===== config.mk =====
export PLATFORM = ihp-sg13g2
export DESIGN_NAME = ram_stream_reader
export DESIGN_NICKNAME = d
export VERILOG_FILES = /design/src/rtl/ram_stream_reader.sv
export SDC_FILE = /design/constraint.sdc
export NUM_CORES = 1
export LEC_CHECK = 0
export BUFFER_PORTS_ARGS = -buffer_cell sg13g2_buf_2
export CORE_MARGIN = 22
export CORE_UTILIZATION = 50
export DETAILED_ROUTE_END_ITERATION = 12
export GPL_TIMING_DRIVEN = 0
export PLACE_DENSITY_LB_ADDON = 0.25
export SYNTH_ARGS = -nofsm -noshare
export SYNTH_HDL_FRONTEND = slang
export SYNTH_SLANG_ARGS = --single-unit

===== constraint.sdc =====
create_clock -name clk -period 1.8 [get_ports clk]
set_input_delay 0.54 -clock clk [delete_from_list [all_inputs] [get_ports clk]]
set_output_delay 0.54 -clock clk [all_outputs]
set_load 0.005 [all_outputs]

===== src/rtl/ram_stream_reader.sv =====
// rtl/ram_stream_reader.sv - streams a block of RAM words out through a ready/valid port
// Ports: clk, rst_n (async, active-low); start/base_addr/count request a transfer;
//        busy/done report progress; ram_address/ram_wren/ram_q drive a read-latency-RD_LAT RAM;
//        out_valid/out_ready/out_data/out_last form the output stream.
// Optional feature: define RAM_STREAM_READER_CHECKSUM_EN to add a checksum output.
module ram_stream_reader #(
    parameter int ADDR_W = 5,
    parameter int DATA_W = 32,
    parameter int RD_LAT = 2
) (
    input  logic              clk,
    input  logic              rst_n,
    input  logic              start,
    input  logic [ADDR_W-1:0] base_addr,
    input  logic [ADDR_W:0]   count,
    output logic              busy,
    output logic              done,
    output logic [ADDR_W-1:0] ram_address,
    output logic              ram_wren,
    input  logic [DATA_W-1:0] ram_q,
    output logic              out_valid,
    input  logic              out_ready,
    output logic [DATA_W-1:0] out_data,
    output logic              out_last
`ifdef RAM_STREAM_READER_CHECKSUM_EN
    ,
    output logic [DATA_W-1:0] checksum
`endif
);
    localparam int FIFO_D = RD_LAT + 2;
    localparam int PTR_W  = $clog2(FIFO_D);
    localparam int FILL_W = $clog2(FIFO_D + 1);
    localparam int OCC_W  = 5;
    localparam logic [ADDR_W:0] LEFT_ONE = (ADDR_W+1)'(1);

    typedef enum logic [1:0] {S_IDLE, S_READ, S_DRAIN} state_t;

    state_t              state_q, state_d;
    logic [ADDR_W-1:0]   addr_q, addr_d;
    logic [ADDR_W:0]     left_q, left_d;
    logic                iss_q, iss_d, iss_last_q, iss_last_d;
    logic [RD_LAT-1:0]   sr_vld_q, sr_vld_d, sr_last_q, sr_last_d;
    logic [DATA_W-1:0]   fifo_data_q [FIFO_D];
    logic [DATA_W-1:0]   fifo_data_d [FIFO_D];
    logic [FIFO_D-1:0]   fifo_last_q, fifo_last_d;
    logic [PTR_W-1:0]    wr_ptr_q, wr_ptr_d, rd_ptr_q, rd_ptr_d;
    logic [FILL_W-1:0]   fill_q, fill_d;
    logic                done_q, done_d;
    logic                pop, push, can_issue;
    logic [OCC_W-1:0]    occ;

    assign busy        = (state_q != S_IDLE);
    assign done        = done_q;
    assign ram_address = addr_q;
    assign ram_wren    = 1'b0;
    assign out_valid   = (fill_q != '0);
    assign out_data    = out_valid ? fifo_data_q[rd_ptr_q] : '0;
    assign out_last    = out_valid && fifo_last_q[rd_ptr_q];

    // Credit check: every read already issued (iss_q plus the shift register) and every
    // buffered word owns a FIFO slot; the word leaving this cycle frees its slot early so
    // the stream keeps one word per cycle.
    always_comb begin
        pop  = out_valid && out_ready;
        push = sr_vld_q[RD_LAT-1];
        occ  = OCC_W'(iss_q) + OCC_W'(fill_q) - OCC_W'(pop);
        for (int i = 0; i < RD_LAT; i++) begin
            occ = occ + OCC_W'(sr_vld_q[i]);
        end
        can_issue = (occ < OCC_W'(FIFO_D));
    end

    // In-flight tracking and output FIFO; sr stage RD_LAT-1 lines up with ram_q for that read.
    always_comb begin
        sr_vld_d     = '0;
        sr_last_d    = '0;
        sr_vld_d[0]  = iss_q;
        sr_last_d[0] = iss_last_q;
        for (int i = 1; i < RD_LAT; i++) begin
            sr_vld_d[i]  = sr_vld_q[i-1];
            sr_last_d[i] = sr_last_q[i-1];
        end
        fifo_data_d = fifo_data_q;
        fifo_last_d = fifo_last_q;
        wr_ptr_d    = wr_ptr_q;
        rd_ptr_d    = rd_ptr_q;
        if (push) begin
            fifo_data_d[wr_ptr_q] = ram_q;
            fifo_last_d[wr_ptr_q] = sr_last_q[RD_LAT-1];
            wr_ptr_d = (wr_ptr_q == PTR_W'(FIFO_D-1)) ? '0 : wr_ptr_q + PTR_W'(1);
        end
        if (pop) begin
            rd_ptr_d = (rd_ptr_q == PTR_W'(FIFO_D-1)) ? '0 : rd_ptr_q + PTR_W'(1);
        end
        fill_d = fill_q + FILL_W'(push) - FILL_W'(pop);
    end

    always_comb begin
        state_d    = state_q;
        addr_d     = addr_q;
        left_d     = left_q;
        iss_d      = 1'b0;
        iss_last_d = 1'b0;
        done_d     = 1'b0;
        case (state_q)
            S_IDLE: begin
                if (start) begin
                    if (count == '0) begin
                        done_d = 1'b1;
                    end else begin
                        state_d    = S_READ;
                        addr_d     = base_addr;
                        left_d     = count - LEFT_ONE;
                        iss_d      = 1'b1;
                        iss_last_d = (count == LEFT_ONE);
                    end
                end
            end
            S_READ: begin
                // left_q counts reads not yet presented; the address wraps naturally.
                if (left_q == '0) begin
                    state_d = S_DRAIN;
                end else if (can_issue) begin
                    addr_d     = addr_q + ADDR_W'(1);
                    left_d     = left_q - LEFT_ONE;
                    iss_d      = 1'b1;
                    iss_last_d = (left_q == LEFT_ONE);
                end
            end
            S_DRAIN: begin
                if (pop && out_last) begin
                    state_d = S_IDLE;
                    done_d  = 1'b1;
                end
            end
            default: state_d = S_IDLE;
        endcase
    end

    always_ff @(posedge clk or negedge rst_n) begin
        if (!rst_n) begin
            state_q     <= S_IDLE;
            addr_q      <= '0;
            left_q      <= '0;
            iss_q       <= 1'b0;
            iss_last_q  <= 1'b0;
            sr_vld_q    <= '0;
            sr_last_q   <= '0;
            for (int i = 0; i < FIFO_D; i++) begin
                fifo_data_q[i] <= '0;
            end
            fifo_last_q <= '0;
            wr_ptr_q    <= '0;
            rd_ptr_q    <= '0;
            fill_q      <= '0;
            done_q      <= 1'b0;
        end else begin
            state_q     <= state_d;
            addr_q      <= addr_d;
            left_q      <= left_d;
            iss_q       <= iss_d;
            iss_last_q  <= iss_last_d;
            sr_vld_q    <= sr_vld_d;
            sr_last_q   <= sr_last_d;
            fifo_data_q <= fifo_data_d;
            fifo_last_q <= fifo_last_d;
            wr_ptr_q    <= wr_ptr_d;
            rd_ptr_q    <= rd_ptr_d;
            fill_q      <= fill_d;
            done_q      <= done_d;
        end
    end

`ifdef RAM_STREAM_READER_CHECKSUM_EN
    logic [DATA_W-1:0] checksum_q, checksum_d;

    assign checksum = checksum_q;

    always_comb begin
        checksum_d = checksum_q;
        if ((state_q == S_IDLE) && start) begin
            checksum_d = '0;
        end else if (pop) begin
            checksum_d = checksum_q + out_data;
        end
    end

    always_ff @(posedge clk or negedge rst_n) begin
        if (!rst_n) begin
            checksum_q <= '0;
        end else begin
            checksum_q <= checksum_d;
        end
    end
`endif

endmodule


# Word-level counts from Yosys, hierarchy flattened
# Index checks and enable logic that the tools add are counted.
# classes
add_sub_neg	11
n_mul	0
n_div	0
magnitude_cmp	7
n_eq_ne	12
shift	0
mux	43
bitwise_logic	2
n_reduce_logical	13
# op_table
operator	n
bitwise mux 128 bit	1
2-to-1 mux 32 bit	4
binary-select mux 32 bit (select 2 bit)	1
demux 32 bit (select 2 bit)	1
2-to-1 mux 6 bit	4
2-to-1 mux 5 bit	4
2-to-1 mux 1 bit	13
equality test 6 x 1 -> 1 bit (second input constant)	2
logical NOT 6 bit	2
2-to-1 mux 2 bit	6
inequality test 2 bit (second input constant)	6
case mux 6 bit (2 select lines)	1
subtractor 6 x 1 -> 6 bit (second input constant)	2
adder 5 x 1 -> 5 bit	2
case mux 5 bit (2 select lines)	1
equality test 2 bit (second input constant)	3
greater-or-equal comparator 3 bit (second input constant)	2
< comparator 2 x 3 -> 1 bit (second input constant)	2
inverter 2 -> 3 bit	2
case mux 1 bit (2 select lines)	3
case mux 2 bit (3 select lines)	1
adder 5 x 1 -> 5 bit (second input constant)	1
logical AND 1 bit	5
< comparator 5 x 3 -> 1 bit (second input constant)	1
other kinds (16)	18
# word_totals
register_bits	159
latch_bits	0
ram_bits	0
mem_bits_ro	0
inputBits	47
word_cells	104
mem_count	0

# Longest topological paths before layout
# Gate-level depths: netlist of run 1.
# depth
depth_word	9
depth_mapped	9
depth_no_buf	7

# Worst setup path before layout of run 1
# Ideal clock, no wire load.
# synth_timing
path_kind	input port to flip-flop
from	in out_ready
to	reg addr_q[0] (netlist: ram_address[0])
setup_time_ps	122
t_arrival_ps	1324
path_slack_ps	354
path_stages	8
path_buffers	2
path_cell_list	buf_16 nor2b_2 a21oi_2 xnor2_1 and4_1 buf_2 nor3_1 mux2_1
# synth_via
elab_chain_cells	7
# synth_rtl
item	line_no	rtl
start: declaration	22	input logic out_ready,
logical AND 1 bit	64	pop = out_valid && out_ready;
subtractor 4 x 1 -> 5 bit	66	occ = OCC_W'(iss_q) + OCC_W'(fill_q) - OCC_W'(pop);
adder 5 x 1 -> 5 bit (2 in a row)	68	occ = occ + OCC_W'(sr_vld_q[i]);
< comparator 5 x 3 -> 1 bit	70	can_issue = (occ < OCC_W'(FIFO_D));
inequality test 2 bit (no line)	-	
AND reduction 5 bit (no line)	-	
end signal: assignment	159	addr_q <= addr_d;
end: declaration	39	logic [ADDR_W-1:0] addr_q, addr_d;
# No other way between the ends.
# A chain may end at the register's enable or synchronous reset.

# Final worst setup path of run 1
# layout_timing
from	reg rd_ptr_q[0]
to	out out_data[8]
# layout_via
elab_chain_cells	5
# layout_rtl
item	line_no	rtl
start: declaration	46	logic [PTR_W-1:0] wr_ptr_q, wr_ptr_d, rd_ptr_q, rd_ptr_d;
start signal: assignment	168	rd_ptr_q <= rd_ptr_d;
inverter 2 -> 3 bit (implied by the code)	57	assign out_data = out_valid ? fifo_data_q[rd_ptr_q] : '0;
binary-select mux 32 bit (select 2 bit)	57	
2-to-1 mux 32 bit (implied by the code) (2 in a row)	57	
2-to-1 mux 32 bit	57	
end: declaration	23	output logic [DATA_W-1:0] out_data,
# No other way between the ends. The select of a mux whose other input is x is not followed.

==> metrics.md, run 1 <==
| Metric | Value |
|---|---|
| CP Launch Type | flop |
| 1st-iter DRT viols | 181 |
| CTS tree | built |
| Most common cell in the netlist | dfrbpq_1 |
| Max-fanout violation count | 1 |
| Horiz. Die Dim | 211 microns |
| Hold depth | 0 |
| RePlAce Congestion | 0.526 |
| Crit end category | output port |
| Yosys synthesis warning count | 1 |
| WL per Instance | 35.0 microns |
| Sequential cell area fraction in the yosys report | 0.561 |
| Clock sink total | 159 |
| Vias in the first global route | 5756 |
| PwrDens | 1050 nW/um^2 |
| Gr ovfl total | 0 |
| Fin Hold WS | 194 ps |
| Leakage | 768 nW |
| CTS root buffer | buf_8 |
| Routed Antenna Nets | 0 |
| Global-route usage over all layers | 0.0822 |
| Synthesized area per cell | 24.5 sq um |
| Crit Path Category | flop to output port |
| Failing checks | fanout limit |
| Slew Viols, Final | 0 |
| Die area | 44300 sq um |
| Initial antenna violation count | 0 |
| Final period util | 0.973 |
| Area leader, netlist | dfrbpq_1 |
| Ys flop type | dfrbpq_1 |
| Commonest cells post-synth | dfrbpq_1 (159), mux2_1 (134), and2_1 (35) |
| Synth area leaders | dfrbpq_1 (56%), mux2_1 (18%), mux4_1 (9.1%) |
| Fin area | 17300 sq um |
| Core Footprint | 27000 sq um |
| Unrepaired setup endpoints after global routing | yes |
| Layout cell share with drive strength beyond 1 | 0.252 |
| Clk_skew | 17.3 ps |
| Worst Hold Class | flop to flop |
| Final Hold Vio Count | 0 |
| Syn Inst Count | 567 |
| DRT Pass-1 Iters | 4 |
| Worst Reg-to-Reg Cells | 16 |
| Flops & latches, synth | 159 |
| Worst rel slew slack | 0.871 |
| Clk slew on worst S/H paths | 30 ps |
| Diode count | 0 |
| Std cell rows | 43 |
| Nets@finish | 833 |
| Clock buffer depth | 3 |
| MaxCap Viol Count | 0 |
| Fmax | 571 MHz |
| Area grow syn2layout | 24.5% |
| Mapped cell area | 13900 sq um |
| Outcome | finished with violations |
| Die Ht | 211 microns |
| Starting Density | 0.514 |
| N_taps | 0 |
| Crit path arrival time | 1210 ps |
| Crit path required time | 1260 ps |
| # DRC | 0 |
| Skew-Pair Late Insertion Delay | 380 ps |
| Syn nets | 614 |
| Final setup fails | 0 |
| Top-area cell type share of the netlist area | 0.561 |
| First-pass GRT wire length | 41.7 mm |
| # IOs | 89 |
| Worst Path Max Fanout | 8 |
| H-tree depth | 5 |
| Via count | 5221 |
| Crit path time final | 1750 ps |
| Count of cell types in the netlist | 37 |
| Avg Vias per Cell | 6.65 |
| Detail Placement HPWL | 19.5 mm |
| Pin count of the biggest net entering global routing | 17 |
| Dpl cell area | 15100 sq um |
| Transition time of the tightest slew-check pin | 323 ps |
| Port buffer count | 86 |
| IR drop worst, VDD | 9440 uV |
| Final WL | 27.5 mm |
| CTS buffer count | 49 |
## worst max-delay path: stages, from the launching register on
cell      delay, ps
dfrbpq_1        190
buf_8            90
buf_8            90
buf_16           90
mux4_1          220
and2_1           90
buf_2            80
## repair_timing
action,in CTS,in global routing
pin swaps,2,12
hold buffers,0,0
setup endpoints to repair,34,43
resized for setup,66,11
setup buffers,13,16
## power breakdown
part | switching, mW | total, mW | internal (mW)
Clock | 1.21 | 3.84 | 2.64
Combinational | 2.45 | 6.46 | 4.01
Sequential | 0.650 | 7.81 | 7.16
## per-layer routing
metal | GRT usage | up-vias | routed length, microns | part of all wire
Metal2 | 0.207 | 2482 | 14600 | 0.53
Metal1 | - | 2650 | - | -
Metal3 | 0.130 | 86 | 12300 | 0.45
Metal4 | 0.00110 | 3 | 619 | 0.023
Metal5 | 0 | - | 17 | 0.00062
## stage by stage
step	setup TNS [ps]	setup slack [ps]	total power, mW	std cells	util
6_report	0	47.9	18.1	785	0.640
5_1_grt	-544	-44.4	18.9	785	0.640
4_1_cts	-8.46	-4.90	18.0	771	0.632
3_5_place_dp	-8170	-268	13.6	711	0.559
3_3_place_gp	-130800	-879	13.3	653	0.543
2_1_floorplan	0	354	11.7	567	-
## sequential cells by signal, summed over array words and instances (netlist names)
name,count
fifo_last_q,4
rd_ptr_q,2
iss_last_q,1
left_q,6
state_q,2
wr_ptr_q,2
sr_vld_q,2
iss_q,1
sr_last_q,2
done,1
fill_q,3
ram_address,5
fifo_data_q,128
## logic make-up after synthesis
group                     share of synthesized area
AOI/OAI and AO/OA                            0.0333
xor gates and xnor gates                    0.00941
buffers and inverters                        0.0438
DFF                                           0.561
muxes                                         0.266
other                                      0.000523
and+or+nand+nor                              0.0858
## area by class of cell
cell class | count | area [sq um]
fillers | 1220 | 9720
flip-flops and latches | 159 | 7800
multi-input cells | 351 | 5480
repair buffers | 172 | 1740
clock buffers | 49 | 1500
plain buffers | 37 | 640
inverters | 15 | 94.3
tie cells | 1 | 7.26
clock inverters | 1 | 5.44
## final timing paths
path | from | endpoint | slack (ps)
min in group asynchronous | rst_n | wr_ptr_q[1]$_DFFE_PN0P_ | 670
min reg2reg | iss_last_q$_DFF_PN0_ | sr_last_q[0]$_DFF_PN0_ | 190
max | rd_ptr_q[0]$_DFFE_PN0P_ | out_data[8] | 50
max in group asynchronous | rst_n | fifo_last_q[0]$_DFFE_PN0P_ | 480
max reg2reg | fill_q[2]$_DFF_PN0_ | left_q[3]$_DFFE_PN0P_ | 130
min | iss_last_q$_DFF_PN0_ | sr_last_q[0]$_DFF_PN0_ | 190
## cell usage in the layout, fill, tap and decap left out, types with 3 or more instances in the layout
cell type,count
dfrbpq_1,155
mux2_1,134
buf_2,103
buf_1,80
buf_8,43
mux4_1,33
and2_1,33
buf_16,29
o21ai_1,19
nand3_1,16
nand2_1,15
inv_1,13
nor2_1,13
a21oi_1,12
nor3_1,10
nand2b_1,9
a22oi_1,8
or2_1,6
xnor2_1,5
nand4_1,5
a21o_1,4
xor2_1,4
dfrbpq_2,4
nor2_2,3
nor2b_2,3
buf_4,3
nor2b_1,3
Power figures use the tool's default switching activity.
==> run 2: changes to the inputs <==
==> constraint.sdc (replaced) <==
create_clock -name clk -period 1.9 [get_ports clk]
set_input_delay 0.57 -clock clk [delete_from_list [all_inputs] [get_ports clk]]
set_output_delay 0.57 -clock clk [all_outputs]
set_load 0.005 [all_outputs]
==> metrics.md, run 2 (synthesis gave the netlist of run 1 again) <==
| Metric | Value |
|---|---|
| Outcome | finished with violations |
| Failing checks | fanout limit |
| Std cell rows | 43 (unchanged) |
| N_taps | 0 (unchanged) |
| Biggest register | fifo_data_q |
| Pin count of the biggest net entering global routing | 17 (unchanged) |
| Hold-fix buffers, CTS | 0 (unchanged) |
| Nets@finish | 817 (-1.9%) |
| Skew-Pair Late Insertion Delay | 380 ps (about the same) |
| CTS tree | built |
| Crit Path Category | flop to output port |
| RePlAce Congestion | 0.526 (unchanged) |
| Layout cell share with drive strength beyond 1 | 0.252 (about the same) |
| Horiz. Die Dim | 211 microns (unchanged) |
| Final Hold Vio Count | 0 (unchanged) |
| Leakage | 777 nW (+1.2%) |
| Clk slew on worst S/H paths | 30 ps (about the same) |
| Worst Path Max Fanout | 8 (unchanged) |
| Slew Viols, Final | 0 (unchanged) |
| First-pass GRT wire length | 41.4 mm (-0.66%) |
| Crit path required time | 1330 ps (+70 ps) |
| CP Launch Type | flop |
| Clk_skew | 9.95 ps (-7.38 ps) |
| Total power | 17.0 mW (-6.3%) |
| Crit path time final | 1820 ps |
| H-tree depth | 5 (unchanged) |
| Starting Density | 0.514 (unchanged) |
| Fmax | 548 MHz |
| Routed Antenna Nets | 0 (unchanged) |
| Clock sink total | 159 (unchanged) |
| Crit end category | output port |
| CTS root buffer | buf_8 |
| Initial antenna violation count | 0 (unchanged) |
| Max reg flops | 128 (unchanged) |
| Fillers | 1236 (+1.3%) |
| Die area | 44300 sq um (unchanged) |
| Worst rel slew slack | 0.871 (about the same) |
| # DRC | 0 (unchanged) |
| Global-route usage over all layers | 0.0816 (-0.000611) |
| Port buffer count | 86 (unchanged) |
| Transition time of the tightest slew-check pin | 323 ps (-0.0131 ps) |
| CTS buffer count | 49 (unchanged) |
| DRT Pass-1 Iters | 4 (unchanged) |
| # IOs | 89 (unchanged) |
| IR drop worst, VDD | 8970 uV (-4.9%) |
| Diode count | 0 (unchanged) |
| Final worst setup slack | 75.2 ps (+27.3 ps) |
| Avg Vias per Cell | 6.66 (+0.20%) |
| MaxCap Viol Count | 0 (unchanged) |
| Vias in the first global route | 5732 (-0.42%) |
| Core Footprint | 27000 sq um (unchanged) |
| Crit path arrival time | 1250 ps (+40 ps) |
| Via count | 5125 (-1.8%) |
| Area grow syn2layout | 23.0% |
| PwrDens | 995 nW/um^2 (-5.2%) |
| Most frequent cells in the layout | dfrbpq_1 (156), mux2_1 (134), buf_2 (102), buf_1 (66), buf_8 (41) |
| Die Ht | 211 microns (unchanged) |
| Final setup fails | 0 (unchanged) |
| Unrepaired setup endpoints after global routing | no |
| 1st-iter DRT viols | 217 (+20%) |
| Detail Placement HPWL | 19.5 mm (unchanged) |
| Most common cell after layout, fill and taps aside | dfrbpq_1 |
| Worst Hold Class | flop to flop |
| Gr ovfl total | 0 (unchanged) |
| WL per Instance | 35.3 microns (+0.74%) |
| Final period util | 0.960 |
| Clock buffer depth | 3 (unchanged) |
| Placement Setup Slack | -198 ps (+70.0 ps) |
| Max-fanout violation count | 1 (unchanged) |
| Final WL | 27.1 mm (-1.3%) |
[run 2: cell count changes in the layout (fill, tap and decap cells not counted)]
cell	before	now
buf_1	80	66
buf_4	3	6
buf_16	29	27
buf_8	43	41
and2_1	33	34
and2_2	2	1
buf_2	103	102
dfrbpq_1	155	156
dfrbpq_2	4	3
[run 2: critical path, cell delays in order (launching register included)]
cell and delay (ps):
dfrbpq_1 190, buf_8 90, buf_2 110, buf_16 100, mux4_1 230, and2_1 90, buf_2 70
[run 2: final timing paths]
check | startpoint | end | slack [ps] | cells past startpoint
min in group asynchronous | rst_n | wr_ptr_q[1]$_DFFE_PN0P_ | 710 | 3
max in group asynchronous | rst_n | fifo_last_q[1]$_DFFE_PN0P_ | 560 | 5
min | iss_last_q$_DFF_PN0_ | sr_last_q[0]$_DFF_PN0_ | 190 | 0
min reg2reg | iss_last_q$_DFF_PN0_ | sr_last_q[0]$_DFF_PN0_ | 190 | 0
max reg2reg | sr_vld_q[1]$_DFF_PN0_ | fifo_data_q[54]$_DFFE_PN0P_ | 310 | 8
max | rd_ptr_q[0]$_DFFE_PN0P_ | out_data[30] | 80 | 6
[run 2: stage by stage]
stage,util,hold slack [ps],TNS [ps],area (sq um),cells
floorplan,-,184,0,13900,567
global placement,0.543,186,-119670,14700,653
detailed placement,0.559,188,-5390,15100,711
CTS,0.624,195,0,16800,764
global route,0.632,197,0,17100,769
finish,0.632,194,0,17100,769
[run 2: per-layer routing]
layer / wire length, microns / up-vias / global-route usage
Metal3: 12100 / 73 / 0.129
Metal2: 14600 / 2438 / 0.205
Metal5: 11 / - / 0
Metal1: - / 2611 / -
Metal4: 435 / 3 / 0.00110
[run 2: what timing repair did]
| action | CTS | global route |
|---|---|---|
| setup endpoints to repair | 32 | 29 |
| setup buffers | 5 | 7 |
| pin swaps | 2 | 3 |
| gates resized for setup | 46 | 18 |
[run 2: final cells by class]
cell class              instances  area [sq um]  share of cell area
clock inverters                 1          5.44            0.000319
flip-flops and latches        159          7790               0.457
tie cells                       1          7.26            0.000425
multi-input cells             351          5480               0.321
inverters                      15          94.3             0.00553
clock buffers                  49          1500              0.0881
plain buffers                  38           601              0.0352
repair buffers                155          1580              0.0925
[run 2: power by group]
part           total [mW]  internal, mW  switching [mW]
Combinational        5.93          3.66            2.27
Clock                3.64          2.50            1.15
Sequential           7.40          6.78           0.618
==> run 3: changes to the inputs <==
==> constraint.sdc (replaced) <==
create_clock -name clk -period 1.5 [get_ports clk]
set_input_delay 0.45 -clock clk [delete_from_list [all_inputs] [get_ports clk]]
set_output_delay 0.45 -clock clk [all_outputs]
set_load 0.005 [all_outputs]
==> metrics.md, run 3 (synthesis gave the netlist of run 1 again) <==
| Metric | Value |
|---|---|
| Fmax | 601 MHz |
| Port buffer count | 86 (unchanged) |
| Final Hold Vio Count | 0 (unchanged) |
| Hold-fix buffers, CTS | 0 (unchanged) |
| PwrDens | 1260 nW/um^2 (+27%) |
| CTS tree | built |
| Detail Placement HPWL | 19.5 mm (unchanged) |
| Crit end category | output port |
| Max-fanout violation count | 1 (unchanged) |
| Min-delay src | iss_last_q$_DFF_PN0_ |
| Worst rel slew slack | 0.882 (+0.0112) |
| Area grow syn2layout | 26.0% |
| Failing checks | fanout limit, setup timing |
| Reg2reg setup slack | 80 ps (-230 ps) |
| Final period util | 1.11 |
| Nets@finish | 840 (+2.8%) |
| Die Ht | 211 microns (unchanged) |
| Setup TNS | -4320 ps (-4320 ps) |
| RePlAce Congestion | 0.526 (unchanged) |
| # IOs | 89 (unchanged) |
| Vias in the first global route | 5819 (+1.5%) |
| Clk_skew | 9.84 ps (-0.110 ps) |
| WL per Instance | 35.3 microns (about the same) |
| Slew Viols, Final | 0 (unchanged) |
| Biggest register | fifo_data_q |
| Clock buffer depth | 3 (unchanged) |
| Horiz. Die Dim | 211 microns (unchanged) |
| Final setup fails | 34 (+34) |
| Via count | 5292 (+3.3%) |
| Skew-Pair Late Insertion Delay | 380 ps (about the same) |
| Transition time of the tightest slew-check pin | 295 ps (-28.1 ps) |
| DRT Pass-1 Iters | 4 (unchanged) |
| First-pass GRT wire length | 42.4 mm (+2.6%) |
| Die area | 44300 sq um (unchanged) |
| Std cell rows | 43 (unchanged) |
| Fillers | 1213 (-1.9%) |
| 1st-iter DRT viols | 214 (-1.4%) |
| Multi-input gate area | 5480 sq um (unchanged) |
| CTS buffer count | 49 (unchanged) |
| Final WL | 28.0 mm (+3.1%) |
| Most common cell after layout, fill and taps aside | dfrbpq_1 |
| Max reg flops | 128 (unchanged) |
| FF-to-FF Start | sr_vld_q[1]$_DFF_PN0_ |
| N_taps | 0 (unchanged) |
| Most frequent cells in the layout | dfrbpq_1 (155), mux2_1 (134), buf_2 (110), buf_1 (71), buf_8 (47) |
| Final worst setup slack | -164 ps (-240 ps) |
| Pin count of the biggest net entering global routing | 17 (unchanged) |
| Unrepaired setup endpoints after global routing | yes |
| Crit Path Category | flop to output port |
| # DRC | 0 (unchanged) |
| Leakage | 758 nW (-2.4%) |
| Routed Antenna Nets | 0 (unchanged) |
| Worst Setup SP | rd_ptr_q[0]$_DFFE_PN0P_ |
| Worst Hold Class | flop to flop |
| Core Footprint | 27000 sq um (unchanged) |
| CP Launch Type | flop |
| IR drop worst, VDD | 14500 uV (+62%) |
| Avg Vias per Cell | 6.68 (+0.26%) |
| Gr ovfl total | 0 (unchanged) |
| Crit path time final | 1660 ps |
| Worst Path Max Fanout | 5 (-3) |
| Global-route usage over all layers | 0.0840 (+0.00240) |
| H-tree depth | 5 (unchanged) |
| Crit path arrival time | 1210 ps (-40 ps) |
| Starting Density | 0.514 (unchanged) |
| MaxCap Viol Count | 0 (unchanged) |
| Initial antenna violation count | 0 (unchanged) |
| Clock sink total | 159 (unchanged) |
| Dpl cell area | 15100 sq um (unchanged) |
| Layout cell share with drive strength beyond 1 | 0.270 (+0.0179) |
| Crit path required time | 1050 ps (-280 ps) |
| FF/Latch Area | 7800 sq um (about the same) |
| Clk slew on worst S/H paths | 30 ps (about the same) |
| Fin area | 17500 sq um (+2.4%) |
| CTS root buffer | buf_8 |
| Diode count | 0 (unchanged) |
| Outcome | finished with violations |
[run 3: cell count changes in the layout (fill, tap and decap cells not counted), sizes merged]
cell	delta
buf	+23
[run 3: power by group]
part / switching, mW / internal (mW)
combinational: 3.01 / 5.05
clock: 1.45 / 3.16
sequential: 0.787 / 8.59
[run 3: metrics by stage]
step,power (mW),setup WS (ps),hold WS (ps),std cells,utilization
3_3_place_gp,15.9,-1090,186,653,0.543
6_report,22.0,-164,194,792,0.647
4_1_cts,22.0,-194,195,779,0.643
5_1_grt,23.0,-234,196,792,0.647
2_1_floorplan,14.0,144,184,567,-
3_5_place_dp,16.3,-478,188,711,0.559
[run 3: what timing repair did]
item / 4_1_cts / 5_1_grt
hold endpoints to repair: 0 / 0
endpoints found under the setup margin: 93 / 103
resized for setup: 93 / 10
pin swaps: 24 / 14
setup buffers: 24 / 15
[run 3: final timing paths]
check | endpoint | cells after the start
max | out_data[1] | 6
min | sr_last_q[0]$_DFF_PN0_ | 0
max reg2reg | fifo_data_q[80]$_DFFE_PN0P_ | 8
min reg2reg | sr_last_q[0]$_DFF_PN0_ | 0
max in group asynchronous | fifo_data_q[22]$_DFFE_PN0P_ | 5
min in group asynchronous | wr_ptr_q[1]$_DFFE_PN0P_ | 3
[run 3: per-layer routing]
layer	vias to the layer above	track usage	wire, microns
Metal2	2535	0.212	15000
Metal5	-	0	0
Metal1	2660	-	-
Metal3	97	0.132	12300
Metal4	0	0.00110	632
[run 3: critical path, stage by stage (launching register included)]
cell	delay (ps)
dfrbpq_1	180
buf_8	100
buf_1	90
buf_8	80
mux4_1	220
and2_1	90
buf_2	80
[run 3: cell type report]
cell class | instances | share of cell area
Timing Repair Buffer | 181 | 0.112
Tie cell | 1 | 0.000415
Clock buffer | 49 | 0.0861
Clock inverter | 1 | 0.000311
Sequential cell | 159 | 0.446
Multi-Input combinational cell | 351 | 0.314
Buffer | 35 | 0.0354
Inverter | 15 | 0.00592
